**src/rtl/mem_arbiter.sv**
```systemverilog
// Two-port arbiter for a six-slot matrix memory: one fixed four-state transaction per grant.
// Define MEM_ARB_ROUND_ROBIN_EN for round-robin between simultaneous requesters; the default is fixed priority to port 0.
module mem_arbiter (
   input  logic         clk,
   input  logic         reset,
   input  logic         rq0_req,
   input  logic         rq0_we,
   input  logic [2:0]   rq0_addr,
   input  logic [255:0] rq0_wdata,
   input  logic         rq1_req,
   input  logic         rq1_we,
   input  logic [2:0]   rq1_addr,
   input  logic [255:0] rq1_wdata,
   output logic         rq0_gnt,
   output logic         rq1_gnt,
   output logic         rq0_done,
   output logic         rq1_done,
   output logic [255:0] rdata,
   output logic         err,
   output logic [2:0]   mem_pointer,
   output logic         mem_write,
   output logic         mem_read,
   output logic [255:0] mem_wdata,
   input  logic [255:0] mem_rdata
);

   localparam logic [2:0] LAST_SLOT = 3'd5;

   typedef enum logic [1:0] {IDLE, ACCESS, CAPTURE, DONE} state_t;

   state_t       state;
   logic         port_q;
   logic         we_q;
   logic [2:0]   addr_q;
   logic         any_req;
   logic         winner;
   logic         win_we;
   logic [2:0]   win_addr;
   logic [255:0] win_wdata;

   assign any_req = rq0_req | rq1_req;

`ifdef MEM_ARB_ROUND_ROBIN_EN
   logic last_served;

   always_ff @(posedge clk or posedge reset) begin
      if (reset)
         last_served <= 1'b1;
      else if (state == IDLE && any_req)
         last_served <= winner;
   end
`endif

   // NOTE: every always_comb output gets a default first so no path can infer a latch.
   always_comb begin
      winner = ~rq0_req;
`ifdef MEM_ARB_ROUND_ROBIN_EN
      if (rq0_req && rq1_req)
         winner = ~last_served;
`endif
   end

   assign win_we    = winner ? rq1_we    : rq0_we;
   assign win_addr  = winner ? rq1_addr  : rq0_addr;
   assign win_wdata = winner ? rq1_wdata : rq0_wdata;

   // Write data is captured straight into mem_wdata at the grant edge; it is only needed during ACCESS.
   // NOTE: sequential state uses non-blocking assignments so every flop samples pre-edge values.
   // NOTE: the wide data registers are reset too, since rdata and mem_wdata must read 0 out of reset.
   always_ff @(posedge clk or posedge reset) begin
      if (reset) begin
         state       <= IDLE;
         port_q      <= 1'b0;
         we_q        <= 1'b0;
         addr_q      <= '0;
         rq0_gnt     <= 1'b0;
         rq1_gnt     <= 1'b0;
         rq0_done    <= 1'b0;
         rq1_done    <= 1'b0;
         err         <= 1'b0;
         rdata       <= '0;
         mem_pointer <= '0;
         mem_write   <= 1'b0;
         mem_read    <= 1'b0;
         mem_wdata   <= '0;
      end else begin
         case (state)
            IDLE: begin
               if (any_req) begin
                  state   <= ACCESS;
                  port_q  <= winner;
                  we_q    <= win_we;
                  addr_q  <= win_addr;
                  rq0_gnt <= ~winner;
                  rq1_gnt <= winner;
                  if (win_addr <= LAST_SLOT) begin
                     mem_pointer <= win_addr;
                     mem_wdata   <= win_wdata;
                     mem_write   <= win_we;
                     mem_read    <= ~win_we;
                  end
               end
            end
            ACCESS: begin
               state       <= CAPTURE;
               mem_pointer <= '0;
               mem_wdata   <= '0;
               mem_write   <= 1'b0;
               mem_read    <= 1'b0;
            end
            CAPTURE: begin
               state    <= DONE;
               rq0_done <= ~port_q;
               rq1_done <= port_q;
               err      <= (addr_q > LAST_SLOT);
               if (!we_q && addr_q <= LAST_SLOT)
                  rdata <= mem_rdata;
            end
            DONE: begin
               state    <= IDLE;
               rq0_gnt  <= 1'b0;
               rq1_gnt  <= 1'b0;
               rq0_done <= 1'b0;
               rq1_done <= 1'b0;
               err      <= 1'b0;
            end
            default: state <= IDLE;
         endcase
      end
   end

endmodule

```
**config.mk**
```make
export PLATFORM = ihp-sg13g2
export DESIGN_NAME = mem_arbiter
export DESIGN_NICKNAME = d
export VERILOG_FILES = /design/src/rtl/mem_arbiter.sv
export SDC_FILE = /design/constraint.sdc
export NUM_CORES = 1
export LEC_CHECK = 0
export BUFFER_PORTS_ARGS = -buffer_cell sg13g2_buf_2
export CORE_AREA = 18 18 432 435
export CTS_BUF_LIST = sg13g2_buf_4 sg13g2_buf_8 sg13g2_buf_16
export CTS_CLUSTER_DIAMETER = 50
export CTS_CLUSTER_SIZE = 6
export DETAILED_ROUTE_END_ITERATION = 8
export DIE_AREA = 0 0 450 453
export PLACE_DENSITY = 0.47
export SETUP_SLACK_MARGIN = 0.4
export SLEW_MARGIN = 20
export SYNTH_ARGS = -nofsm -noshare
export SYNTH_HDL_FRONTEND = slang
export SYNTH_SLANG_ARGS = --single-unit
```
**constraint.sdc**
```tcl
create_clock -name clk -period 11.6 [get_ports clk]
set_clock_uncertainty 0.15 [all_clocks]
set_input_delay 1.16 -clock clk [delete_from_list [all_inputs] [get_ports clk]]
set_output_delay 1.16 -clock clk [all_outputs]
set_load 0.1 [all_outputs]
```
Word-level counts from Yosys, hierarchy flattened
Index checks and enable logic that the tools add are counted.
{"block": "word_totals", "reg_bits": 529, "inputBits": 780, "out_inout_bits": 522, "elab_cells": 60}
{"block": "op_classes", "order_cmp": 3, "n_eq_ne": 5, "n_mux": 24, "n_bitwise": 4, "n_reduce_logical": 10}
{"cell": "256-bit two-way mux", "count": 3}
{"cell": "256-bit one-hot mux with 2 select lines", "count": 1}
{"cell": "1-bit one-hot mux with 2 select lines", "count": 7}
{"cell": "3-bit two-way mux", "count": 3}
{"cell": "2-bit one-hot mux with 4 select lines", "count": 1}
{"cell": "1-bit two-way mux", "count": 7}
{"cell": "3-bit less-or-equal comparator (second input constant)", "count": 2}
{"cell": "3-bit one-hot mux with 2 select lines", "count": 1}
{"cell": "2-bit AND reduction", "count": 3}
{"cell": "2-bit nonzero test", "count": 3}
{"cell": "2-bit equality test (second input constant)", "count": 2}
{"cell": "2-bit != test (second input constant)", "count": 2}
{"cell": "3-bit greater-than comparator (second input constant)", "count": 1}
{"cell": "1-bit NOT", "count": 3}
{"cell": "3-bit AND reduction", "count": 1}
{"cell": "2-bit by 1-bit equality test with 1-bit output (second input constant)", "count": 1}
{"cell": "2-bit logical NOT", "count": 1}
{"cell": "2-bit two-way mux", "count": 1}
{"cell": "1-bit logical AND", "count": 1}
{"cell": "1-bit logical NOT", "count": 1}
{"cell": "1-bit bitwise OR", "count": 1}

Logic depth before layout (Yosys ltp)
Gate-level depths: netlist of the first run.
{"block": "depth", "ltp_word": 5, "mapped_depth": 8, "depth_no_buf": 4}

Worst setup path after synthesis of the first run
OpenSTA, ideal clock, no wires.
{"block": "synth_path", "path_type": "input -> register", "start": "in rq0_req", "end": "reg mem_pointer[0]", "setup_time_ns": 0.120, "arrival_time_ns": 1.979, "required_time_ns": 11.330, "setup_slack_ns": 9.351, "stages": 8, "n_path_buf": 4, "cell_sequence": "buf_8 -> nor2_2 -> a221oi_1 -> a21oi_2 -> buf_8 -> buf_16 -> buf_16 -> mux2_1"}
{"block": "synth_between", "elab_chain_len": 4, "elab_cells_between_ends": 9, "classes_between": "order compare (1); eq/ne (2); mux (4); bitwise (1); reduce/logical (1)"}
{"item": "from (decl)", "line_no": "6", "text": "input logic rq0_req,"}
{"item": "3-bit two-way mux", "line_no": "64", "text": "assign win_addr = winner ? rq1_addr : rq0_addr;"}
{"item": "3-bit less-or-equal comparator / 3-bit two-way mux (equally long branches)", "line_no": "96", "text": "if (win_addr <= LAST_SLOT) begin"}
{"item": "2-bit != test (no source line) / 3-bit two-way mux (equally long branches)"}
{"item": "3-bit AND reduction (no source line) / 3-bit one-hot mux with 2 select lines (equally long branches)"}
{"item": "to (signal assigned)", "line_no": "97", "text": "mem_pointer <= win_addr;"}
{"item": "to (decl)", "line_no": "20", "text": "output logic [2:0] mem_pointer,"}
Parallel ways exist; a longest one is shown, timed or not. The select of a mux whose other input is x is not followed.
A chain may end at the register's enable or synchronous reset.

Final worst setup path of the first run
{"block": "layout_path", "start": "reg state[1]", "end": "reg rdata[110]"}
{"block": "layout_between", "elab_chain_len": 2}
{"item": "from (decl)", "line_no": "31", "text": "state_t state;"}
{"item": "from (signal assigned)", "line_no": "72", "text": "state <= IDLE;"}
{"item": "from (signal assigned)", "line_no": "90", "text": "state <= ACCESS;"}
{"item": "from (signal assigned)", "line_no": "105", "text": "state <= CAPTURE;"}
{"item": "2-bit equality test", "line_no": "87", "text": "case (state)"}
{"item": "2-bit AND reduction (no source line)"}
{"item": "to (signal assigned)", "line_no": "117", "text": "rdata <= mem_rdata;"}
{"item": "to (decl)", "line_no": "18", "text": "output logic [255:0] rdata,"}
No other way between the ends.

==> results of run 1 <==
## cells by family (layout without fill, tap and decap cells)
logic type                count (synthesis)  in the layout  synth area share (%)
DFF                                     528            528                  57.5
AOI/OAI and AO/OA                       278            278                  5.65
muxes                                   517            517                  20.9
other                                     0              1                     0
xor gates and xnor gates                  1              1                0.0323
buffers and inverters                   157           1784                  6.09
and+or+nand+nor                         541            541                  9.83
## power groups by stage
stage | Clock (mW) | Sequential (mW) | Combinational, mW
4_1_cts | 2.39 | 3.89 | 5.00
6_report | 2.38 | 3.88 | 4.97
5_1_grt | 2.48 | 3.95 | 5.16
2_1_floorplan | 0 | 6.56 | 1.43
3_5_place_dp | 0 | 3.89 | 5.00
3_3_place_gp | 0 | 3.90 | 5.00
## worst reg2reg max path: stages (launching register included)
cell             delay [ns]
sg13g2_dfrbpq_1        0.28
sg13g2_nand2b_1        0.14
sg13g2_nor3_1          0.54
sg13g2_buf_1           0.28
sg13g2_buf_1           0.24
sg13g2_buf_1           0.24
sg13g2_buf_1           0.25
sg13g2_buf_1           0.24
sg13g2_buf_1           0.25
sg13g2_buf_1           0.24
sg13g2_buf_1           0.22
sg13g2_buf_1           0.23
sg13g2_mux2_1          0.20
## state kept, by name (all words and copies together) (netlist names)
register / flops
rdata: 256
rq1_done: 1
mem_write: 1
mem_wdata: 256
mem_pointer: 3
rq0_gnt: 1
state: 2
err: 1
we_q: 1
port_q: 1
rq1_gnt: 1
rq0_done: 1
mem_read: 1
addr_q: 2
## metal layers
| layer | GRT usage, % | vias up | wire length (um) |
|---|---|---|---|
| Metal1 | - | 10537 | - |
| Metal5 | 0 | - | 18 |
| Metal3 | 16.8 | 302 | 75900 |
| Metal2 | 22.4 | 9906 | 81400 |
| Metal4 | 0.0308 | 6 | 2440 |
## cell usage in the layout, fill, tap and decap left out, types with 2 or more instances in the layout
cell / count
sg13g2_a21o_1: 2
sg13g2_a21oi_1: 264
sg13g2_and2_1: 3
sg13g2_buf_1: 297
sg13g2_buf_16: 129
sg13g2_buf_2: 1301
sg13g2_buf_8: 7
sg13g2_dfrbpq_1: 528
sg13g2_inv_1: 33
sg13g2_inv_2: 10
sg13g2_inv_4: 7
sg13g2_mux2_1: 517
sg13g2_nand2_1: 262
sg13g2_nand2b_1: 259
sg13g2_nor2_1: 7
sg13g2_nor2b_1: 5
sg13g2_nor3_1: 2
sg13g2_o21ai_1: 9
## worst max-delay path by stage
stage | from | end | slack (ns) | depth (start not counted)
2_1_floorplan | reset | addr_q[1] | 1.22 | 1
3_3_place_gp | rq0_req | mem_wdata[130] | 7.80 | 12
3_5_place_dp | rq0_req | mem_wdata[151] | 7.77 | 12
4_1_cts | state[1] | rdata[110] | 7.85 | 12
5_1_grt | state[1] | rdata[110] | 7.53 | 12
6_report | state[1] | rdata[110] | 7.99 | 12
## area by class of cell
class	count	area, um^2	area share [%]
inverter	6	32.7	0.0522
timing repair buffer	1598	14000	22.3
clock buffer	136	6020	9.62
sequential	528	25900	41.4
antenna	1	5.44	0.00870
clock inverter	44	296	0.473
multi-input combinational	1337	16400	26.2
## Yosys cell counts (all sizes together)
library cell	count	area share, %
a221oi	1	0.032
nor3	2	0.040
nor2b	5	0.10
nand2b	259	5.2
nor2	8	0.14
o21ai	9	0.18
mux2	517	21
nand2	262	4.2
a21o	2	0.056
inv	6	0.073
nand3	1	0.020
buf	151	6.0
a21oi	265	5.4
a22oi	1	0.024
and2	3	0.061
xor2	1	0.032
dfrbpq	528	58
or2	1	0.020
==> out/metrics.yaml, run 1 <==
clocking:
  cts_hold_buffers: 0
  worst_skew_pair.late_latency_ns: 0.35
  cts_num_sinks: 528
  cts_resized: 0
  tritoncts: "built"
  ctsLongestPathBuffers: 3
  numCtsBuffers: 121
  cts-root-buf: "sg13g2_buf_16"
  number_of_h_tree_levels: 4
  worst_setup_hold_path_clk_slew_ns: 0.02
  post-cts-setup-buffers: 0
hold_path:
  whs_endpoint: "addr_q[2]"
  hold_start: "addr_q[2]"
  hp-class: "flip-flop to flip-flop"
  hold-path-cell-count: 2
synth:
  netlist_area_mm2: 0.0450
  synth.ff_latch_count: 528
  post_synth_num_cell_types: 24
  postSynthNetCount: 2802
  synth_area_per_inst_um2: 22.2
  ys.warnings.count: 1
  synth.yosys.seq_area_share_pct: 57.5
  synthCells: 2022
power:
  vdd_drop_max_mv: 2.30
  total_switching_power_mw: 4.65
  pwr-share-clk_pct: 21.2
  fin_total_pwr_mw: 11.2
  sequential_share_of_power_pct: 34.6
  p_per_area_mw_per_mm2: 179
  p_leak_nw: 7300
  power_report.internal_total_mw: 6.57
  combinationalPowerShare_pct: 44.3
  power_switching_share_pct: 41.4
flow_run:
  maxCapViolations: 0
outcome:
  run_status: "finished with violations"
  violations_in_the_final_reports: "max-fanout violations"
global_routing:
  grt_pass1_wl_um: 211000
  grtUsageTotal_pct: 9.68
  overflow: 0
  grt_antenna_before_repair: 0
  grt_pass1_vias: 22676
  maximum_number_of_pins_on_one_net_before_global_route_repair: 17
floorplanning:
  top_level_i_o_count: 1302
  die_area_mm2: 0.204
  floorplan.initialDensity_pct: 26.1
  die_y_um: 453
  coreArea_mm2: 0.172
  placement_rows: 110
  die_x_um: 450
  taps: 0
detailed_routing:
  detail_route.wl_per_cell_um: 43.8
  route.detailed.drc: 0
  avgViaCountPerCell: 5.69
  detail_route.first_pass.iterations: 5
  via_count: 20751
  antenna_violating_nets_post_route: 0
  detail_route.iter0.violations: 1063
  routed_wirelength_um: 160000
place:
  place_hpwl_um: 138000
  place.port_buffers: 1301
  detailedPlace.worstSlack_ns: 7.77
  post_dp_cell_area_mm2: 0.0562
  placed_cells_incl_taps: 3469
  finalWeightedCongestion: 0.632
sta:
  layout_setup_ws_ns: 7.99
  worst_hold_slack_ns: 0.137
  max_freq_ghz: 0.277
  max_slew.worst_pin.slew_ns: 0.668
  final-setup-viol-count: 0
  final_min_period_over_clock_period_pct: 31.1
  max_slew_margin_pct: 73.3
  slew_violations: 0
  unrepaired_setup_endpoints_after_global_routing: "false"
  drv_fanout: 2
  setup_tns_ns: 0
  report.final.hold_viol_count: 0
  min_period_ns: 3.61
worst_setup_path:
  slowest_delay_ns: 0.54
  crit_path_start_kind: "flip-flop"
  regToRegSetupSlack_ns: 7.99
  worstPathBufferInverterCount: 9
  regToRegStartpoint: "state[1]"
  arrival_ns: 3.69
  capture_point_of_the_worst_reg_to_reg_path: "rdata[110]"
  critPathMostFrequentCell: "sg13g2_buf_1"
  crit_fanout: 8
  cp.required_ns: 11.68
  crit_path_cell_trace: "nand2b_1 > nor3_1 > buf_1 > buf_1 > buf_1 > buf_1 > buf_1 > buf_1 > buf_1 > buf_1 > buf_1 > mux2_1"
  rr_worst_depth: 12
  worstSetupEndpointType: "flip-flop"
  critPathTopFamily: "buffers and inverters"
  criticalPathCategory: "flip-flop to flip-flop"
  critical_path.slowest_cell: "sg13g2_nor3_1"
cells_and_area:
  final_layout_size_suffix_gt1_share_pct: 39.9
  syn_to_final_growth_pct: 39.1
  finish.utilization_pct: 36.3
  finish.instance_area_mm2: 0.0625
  fill_cells: 10981
  fin_cells: 3650
  fin_nets: 4372
Note: power is estimated with default switching activity, not from simulation.
==> inputs of run 2 (changes only) <==
==> constraint.sdc (replaced) <==
create_clock -name clk -period 3.6 [get_ports clk]
set_clock_uncertainty 0.15 [all_clocks]
set_input_delay 0.36 -clock clk [delete_from_list [all_inputs] [get_ports clk]]
set_output_delay 0.36 -clock clk [all_outputs]
set_load 0.1 [all_outputs]
==> run 2 against run 1 <==
The run still ends with max-fanout violations unresolved. Critical path depth fell by 6. Global-route usage rose by 0.61 points. Sequential power rose to 3.2 times the previous value.
==> out/metrics.yaml, run 2 (synthesis gave the netlist of run 1 again) <==
place:
  detailedPlace.worstSlack_ns: 0.848
  finalWeightedCongestion: 0.640
  place_hpwl_um: 142000
  place.port_buffers: 1301
sta:
  min_period_ns: 2.44
  final-setup-viol-count: 0
  unrepaired_setup_endpoints_after_global_routing: "false"
  setup_tns_ns: 0
  report.final.hold_viol_count: 0
  layout_setup_ws_ns: 1.16
  slew_violations: 0
  max_freq_ghz: 0.409
  drv_fanout: 1
  max_slew.worst_pin.slew_ns: 1.22
  max_slew_margin_pct: 51.3
  final_min_period_over_clock_period_pct: 67.9
hold_path:
  whs_endpoint: "rdata[71]"
  hp-class: "primary input to flip-flop"
  hold-path-cell-count: 2
  hold_start: "mem_rdata[71]"
global_routing:
  maximum_number_of_pins_on_one_net_before_global_route_repair: 17
  grt_pass1_vias: 24381
  grt_antenna_before_repair: 1
  overflow: 0
  grt_pass1_wl_um: 225000
  grtUsageTotal_pct: 10.3
detailed_routing:
  detail_route.wl_per_cell_um: 43.3
  via_count: 22192
  detail_route.first_pass.iterations: 5
  antenna_violating_nets_post_route: 0
  avgViaCountPerCell: 5.65
  routed_wirelength_um: 170000
  detail_route.iter0.violations: 1139
  route.detailed.drc: 0
power:
  power_report.internal_total_mw: 21.6
  pwr-share-clk_pct: 21.5
  p_leak_nw: 7130
  total_switching_power_mw: 15.1
  combinationalPowerShare_pct: 44.4
  sequential_share_of_power_pct: 34.1
  power_switching_share_pct: 41.2
  p_per_area_mw_per_mm2: 547
  vdd_drop_max_mv: 8.87
worst_setup_path:
  critical_path.slowest_cell: "sg13g2_nor3_1"
  worstSetupEndpointType: "flip-flop"
  regToRegStartpoint: "state[1]"
  crit_path_cell_trace: "nand2b_1 > nor3_1 > buf_1 > buf_2 > buf_2 > mux2_1"
  rr_worst_depth: 6
  regToRegSetupSlack_ns: 1.16
  crit_fanout: 8
  critPathMostFrequentCell: "sg13g2_buf_2"
  cp.required_ns: 3.69
  crit_path_start_kind: "flip-flop"
  worstPathBufferInverterCount: 3
  arrival_ns: 2.53
  capture_point_of_the_worst_reg_to_reg_path: "rdata[41]"
  slowest_delay_ns: 0.93
  critPathTopFamily: "simple AND/OR/NAND/NOR gates"
  criticalPathCategory: "flip-flop to flip-flop"
floorplanning:
  top_level_i_o_count: 1302
  placement_rows: 110
  die_area_mm2: 0.204
  coreArea_mm2: 0.172
  floorplan.initialDensity_pct: 26.1
  die_x_um: 450
  die_y_um: 453
  taps: 0
clocking:
  cts_hold_buffers: 250
  ctsLongestPathBuffers: 3
  numCtsBuffers: 129
  post-cts-setup-buffers: 0
  cts_num_sinks: 528
  worst_setup_hold_path_clk_slew_ns: 0.02
  number_of_h_tree_levels: 4
  cts_resized: 0
  worst_skew_pair.late_latency_ns: 0.35
  tritoncts: "built"
  cts-root-buf: "sg13g2_buf_16"
cells_and_area:
  antenna_cells: 0
  multi_input_comb_area_mm2: 0.0164
  final_layout_size_suffix_gt1_share_pct: 38.4
  register_area_mm2: 0.0259
  fin_nets: 4650
  fill_cells: 10573
  syn_to_final_growth_pct: 49.4
  most_frequent_cells_in_the_layout: "sg13g2_buf_2, sg13g2_dfrbpq_1, sg13g2_mux2_1, sg13g2_buf_1, sg13g2_a21oi_1"
  reg_top3: "mem_wdata: 256 flops, rdata: 256 flops, mem_pointer: 3 flops"
  most_common_library_cell_in_the_layout_ignoring_fill_and_taps: "sg13g2_buf_2"
flow_run:
  maxCapViolations: 0
outcome:
  run_status: "finished with violations"
  violations_in_the_final_reports: "max-fanout violations"
## run 2: final cells by class
type	instances	share of cell area, %
Clock inverter	41	0.435
Inverter	6	0.0567
Timing Repair Buffer	1868	27.3
Sequential cell	528	38.5
Clock buffer	146	9.31
Multi-Input combinational cell	1337	24.4
## run 2: power by group through the flow
stage                     clock network [mW]  registers (mW)  logic, mW
after global routing                    8.21            12.7       16.9
after detailed placement                   0            12.5       16.2
after global placement                     0            12.5       16.2
after floorplan                            0            20.9       4.61
final                                   7.90            12.5       16.3
after CTS                               7.96            12.5       16.4
## run 2: routing by layer
| layer | share of wire (%) | GRT usage (%) | routed length [um] |
|---|---|---|---|
| Metal4 | 1.7 | 0.105 | 2940 |
| Metal5 | 0.26 | 0.0862 | 445 |
| Metal3 | 46 | 17.4 | 78700 |
| Metal2 | 52 | 24.2 | 87700 |
## run 2: stage by stage
stage               power [mW]  hold slack [ns]  area [um^2]  util, %  instances
floorplan                 25.5            0.111        45000        -       2022
global placement          28.8            0.125        56500     32.9       3489
detailed placement        28.7            0.124        56500     32.9       3489
CTS                       36.9         0.000324        67200     39.0       3926
global route              37.9          0.00118        67200     39.0       3926
finish                    36.8           0.0772        67200     39.0       3926
## run 2: worst max-delay path by stage
stage,startpoint,to,slack (ns),cells after the start
2_1_floorplan,reset,addr_q[1],0.62,1
3_3_place_gp,state[1],rdata[89],0.85,6
3_5_place_dp,state[1],rdata[123],0.85,6
4_1_cts,state[1],rdata[194],0.85,6
5_1_grt,state[1],rdata[32],0.74,6
6_report,state[1],rdata[41],1.16,6
==> inputs of run 3 (changes only) <==
==> constraint.sdc (replaced) <==
create_clock -name clk -period 2.33 [get_ports clk]
set_clock_uncertainty 0.15 [all_clocks]
set_input_delay 0.233 -clock clk [delete_from_list [all_inputs] [get_ports clk]]
set_output_delay 0.233 -clock clk [all_outputs]
set_load 0.1 [all_outputs]
==> run 3 against run 2 <==
The flow still finishes with violations (max-fanout violations). Clock-buffer cell count is 4 lower. Critical path type unchanged. Total power is 58% higher. Sequential share of layout area is 4.1 points lower. Global-route usage is 0.18 points higher. Wire length is 1.5% higher. Clock power is 53% higher. Register-to-register slack worse by 0.74 ns. First-iteration DRC count is 32% higher. Die area stayed put. Design area is 12% higher. Non-clock buffer count is 500 higher.
==> out/metrics.yaml, run 3 (synthesis gave the netlist of run 1 again) <==
sta:
  setup_tns_ns: 0
  max_freq_ghz: 0.523
  drv_fanout: 1
  max_slew_margin_pct: 86.3
  unrepaired_setup_endpoints_after_global_routing: "true"
  worst_hold_slack_ns: 0.0615
  max_slew.worst_pin.slew_ns: 0.343
  layout_setup_ws_ns: 0.418
  final_min_period_over_clock_period_pct: 82.1
  report.final.hold_viol_count: 0
  min_period_ns: 1.91
  slew_violations: 0
  final-setup-viol-count: 0
detailed_routing:
  detail_route.wl_per_cell_um: 39.0
  via_count: 24301
  detailroute.wirelength.metal4_um: 5420
  antenna_violating_nets_post_route: 0
  avgViaCountPerCell: 5.50
  route.detailed.drc: 0
  metal3RoutedLength_um: 78900
  routed_wirelength_um: 172000
  detail_route.first_pass.iterations: 5
  wirelength_metal2_um: 88000
  detail_route.iter0.violations: 1508
power:
  fin_total_pwr_mw: 57.9
  p_leak_nw: 6800
  p_per_area_mw_per_mm2: 771
  vdd_drop_max_mv: 16.8
global_routing:
  overflow: 0
  grt_pass1_wl_um: 232000
  maximum_number_of_pins_on_one_net_before_global_route_repair: 17
  grt_antenna_before_repair: 3
  grtUsageTotal_pct: 10.5
  grt_pass1_vias: 26058
hold_path:
  hp-class: "primary input to flip-flop"
  hold-path-cell-count: 4
  hold_start: "rq0_wdata[173]"
  whs_endpoint: "mem_wdata[173]"
worst_setup_path:
  crit_path_start_kind: "flip-flop"
  worstPathBufferInverterCount: 6
  crit_path_cell_trace: "buf_1 > buf_2 > buf_1 > buf_1 > buf_1 > a21oi_1 > dlygate4sd3_1 > mux2_1"
  critPathTopFamily: "buffers and inverters"
  regToRegStartpoint: "state[0]"
  slowest_delay_ns: 0.41
  regToRegSetupSlack_ns: 0.42
  capture_point_of_the_worst_reg_to_reg_path: "mem_wdata[109]"
  rr_worst_depth: 8
  criticalPathCategory: "flip-flop to flip-flop"
  critPathMostFrequentCell: "sg13g2_buf_1"
  worstSetupEndpointType: "flip-flop"
  arrival_ns: 2.01
  timing.critical_path.from: "state[0]"
  cp.required_ns: 2.43
  critical_path.slowest_cell: "sg13g2_dlygate4sd3_1"
  crit_fanout: 8
outcome:
  violations_in_the_final_reports: "max-fanout violations"
  run_status: "finished with violations"
place:
  place.port_buffers: 1301
  place_hpwl_um: 141000
  detailedPlace.worstSlack_ns: 0.394
  finalWeightedCongestion: 0.636
  post_dp_cell_area_mm2: 0.0567
cells_and_area:
  most_frequent_cells_in_the_layout: "sg13g2_buf_2, sg13g2_dlygate4sd3_1, sg13g2_dfrbpq_1, sg13g2_mux2_1, sg13g2_buf_1"
  most_common_library_cell_in_the_layout_ignoring_fill_and_taps: "sg13g2_buf_2"
  syn_to_final_growth_pct: 67.2
  reg_top3: "mem_wdata: 256 flops, rdata: 256 flops, mem_pointer: 3 flops"
  fin_nets: 5146
  finish.instance_area_mm2: 0.0752
  antenna_cells: 0
  final_layout_size_suffix_gt1_share_pct: 34.3
floorplanning:
  die_y_um: 453
  floorplan.initialDensity_pct: 26.1
  coreArea_mm2: 0.172
  placement_rows: 110
  taps: 0
  die_x_um: 450
  die_area_mm2: 0.204
  top_level_i_o_count: 1302
clocking:
  numCtsBuffers: 125
  post-cts-setup-buffers: 0
  worst_setup_hold_path_clk_slew_ns: 0.02
  cts_num_sinks: 528
  number_of_h_tree_levels: 4
  tritoncts: "built"
  ctsLongestPathBuffers: 3
  worst_skew_pair.late_latency_ns: 0.34
  cts-root-buf: "sg13g2_buf_16"
flow_run:
  maxCapViolations: 0
-- run 3: cell types whose count changed in the layout (fill, tap and decap cells not counted), sizes merged --
cell,before,now
buf,1764,1772
dlygate4sd3,250,738
-- run 3: worst register-to-register path, stage delays in order (launching register included) --
cell,delay (ns)
sg13g2_dfrbpq_1,0.24
sg13g2_buf_1,0.18
sg13g2_buf_2,0.18
sg13g2_buf_1,0.12
sg13g2_buf_1,0.16
sg13g2_buf_1,0.19
sg13g2_a21oi_1,0.08
sg13g2_dlygate4sd3_1,0.41
sg13g2_mux2_1,0.12
-- run 3: cell type report --
cell class,instances,area (um^2)
sequential,528,25900
clock buffer,142,6160
fill,10098,96900
timing repair buffer,2368,26500
inverter,6,45.4
multi-input combinational,1337,16400
clock inverter,41,296
-- run 3: worst max path at each step --
stage / endpoint / slack, ns / depth (start not counted)
after floorplan: addr_q[1] / 0.58 / 1
after global placement: mem_wdata[64] / 0.41 / 9
after detailed placement: mem_wdata[31] / 0.39 / 8
after CTS: mem_wdata[193] / 0.42 / 8
after global routing: mem_wdata[189] / 0.39 / 8
final: mem_wdata[109] / 0.42 / 8
-- run 3: stage by stage --
stage	instances	util, %
4_1_cts	4382	43.3
6_report	4422	43.7
3_3_place_gp	3500	32.9
2_1_floorplan	2022	-
3_5_place_dp	3501	32.9
5_1_grt	4422	43.7
-- run 3: repair_timing --
| item | CTS | global route |
|---|---|---|
| gates resized for setup | 0 | 2 |
| hold endpoints to repair | 494 | 24 |
| endpoints found under the setup margin | 0 | 13 |
| hold buffers | 698 | 40 |
-- run 3: power breakdown --
group / switching [mW] / internal [mW]
clock: 3.56 / 8.50
sequential: 1.42 / 17.9
combinational: 18.6 / 7.98
-- run 3: layer usage --
layer   GRT usage [%]  share of wire, %  vias to the layer above
Metal1              -                 -                    12088
Metal5              0             0.021                        -
Metal3           17.5                46                      569
Metal2           24.8                51                    11636
Metal4          0.335               3.1                        8
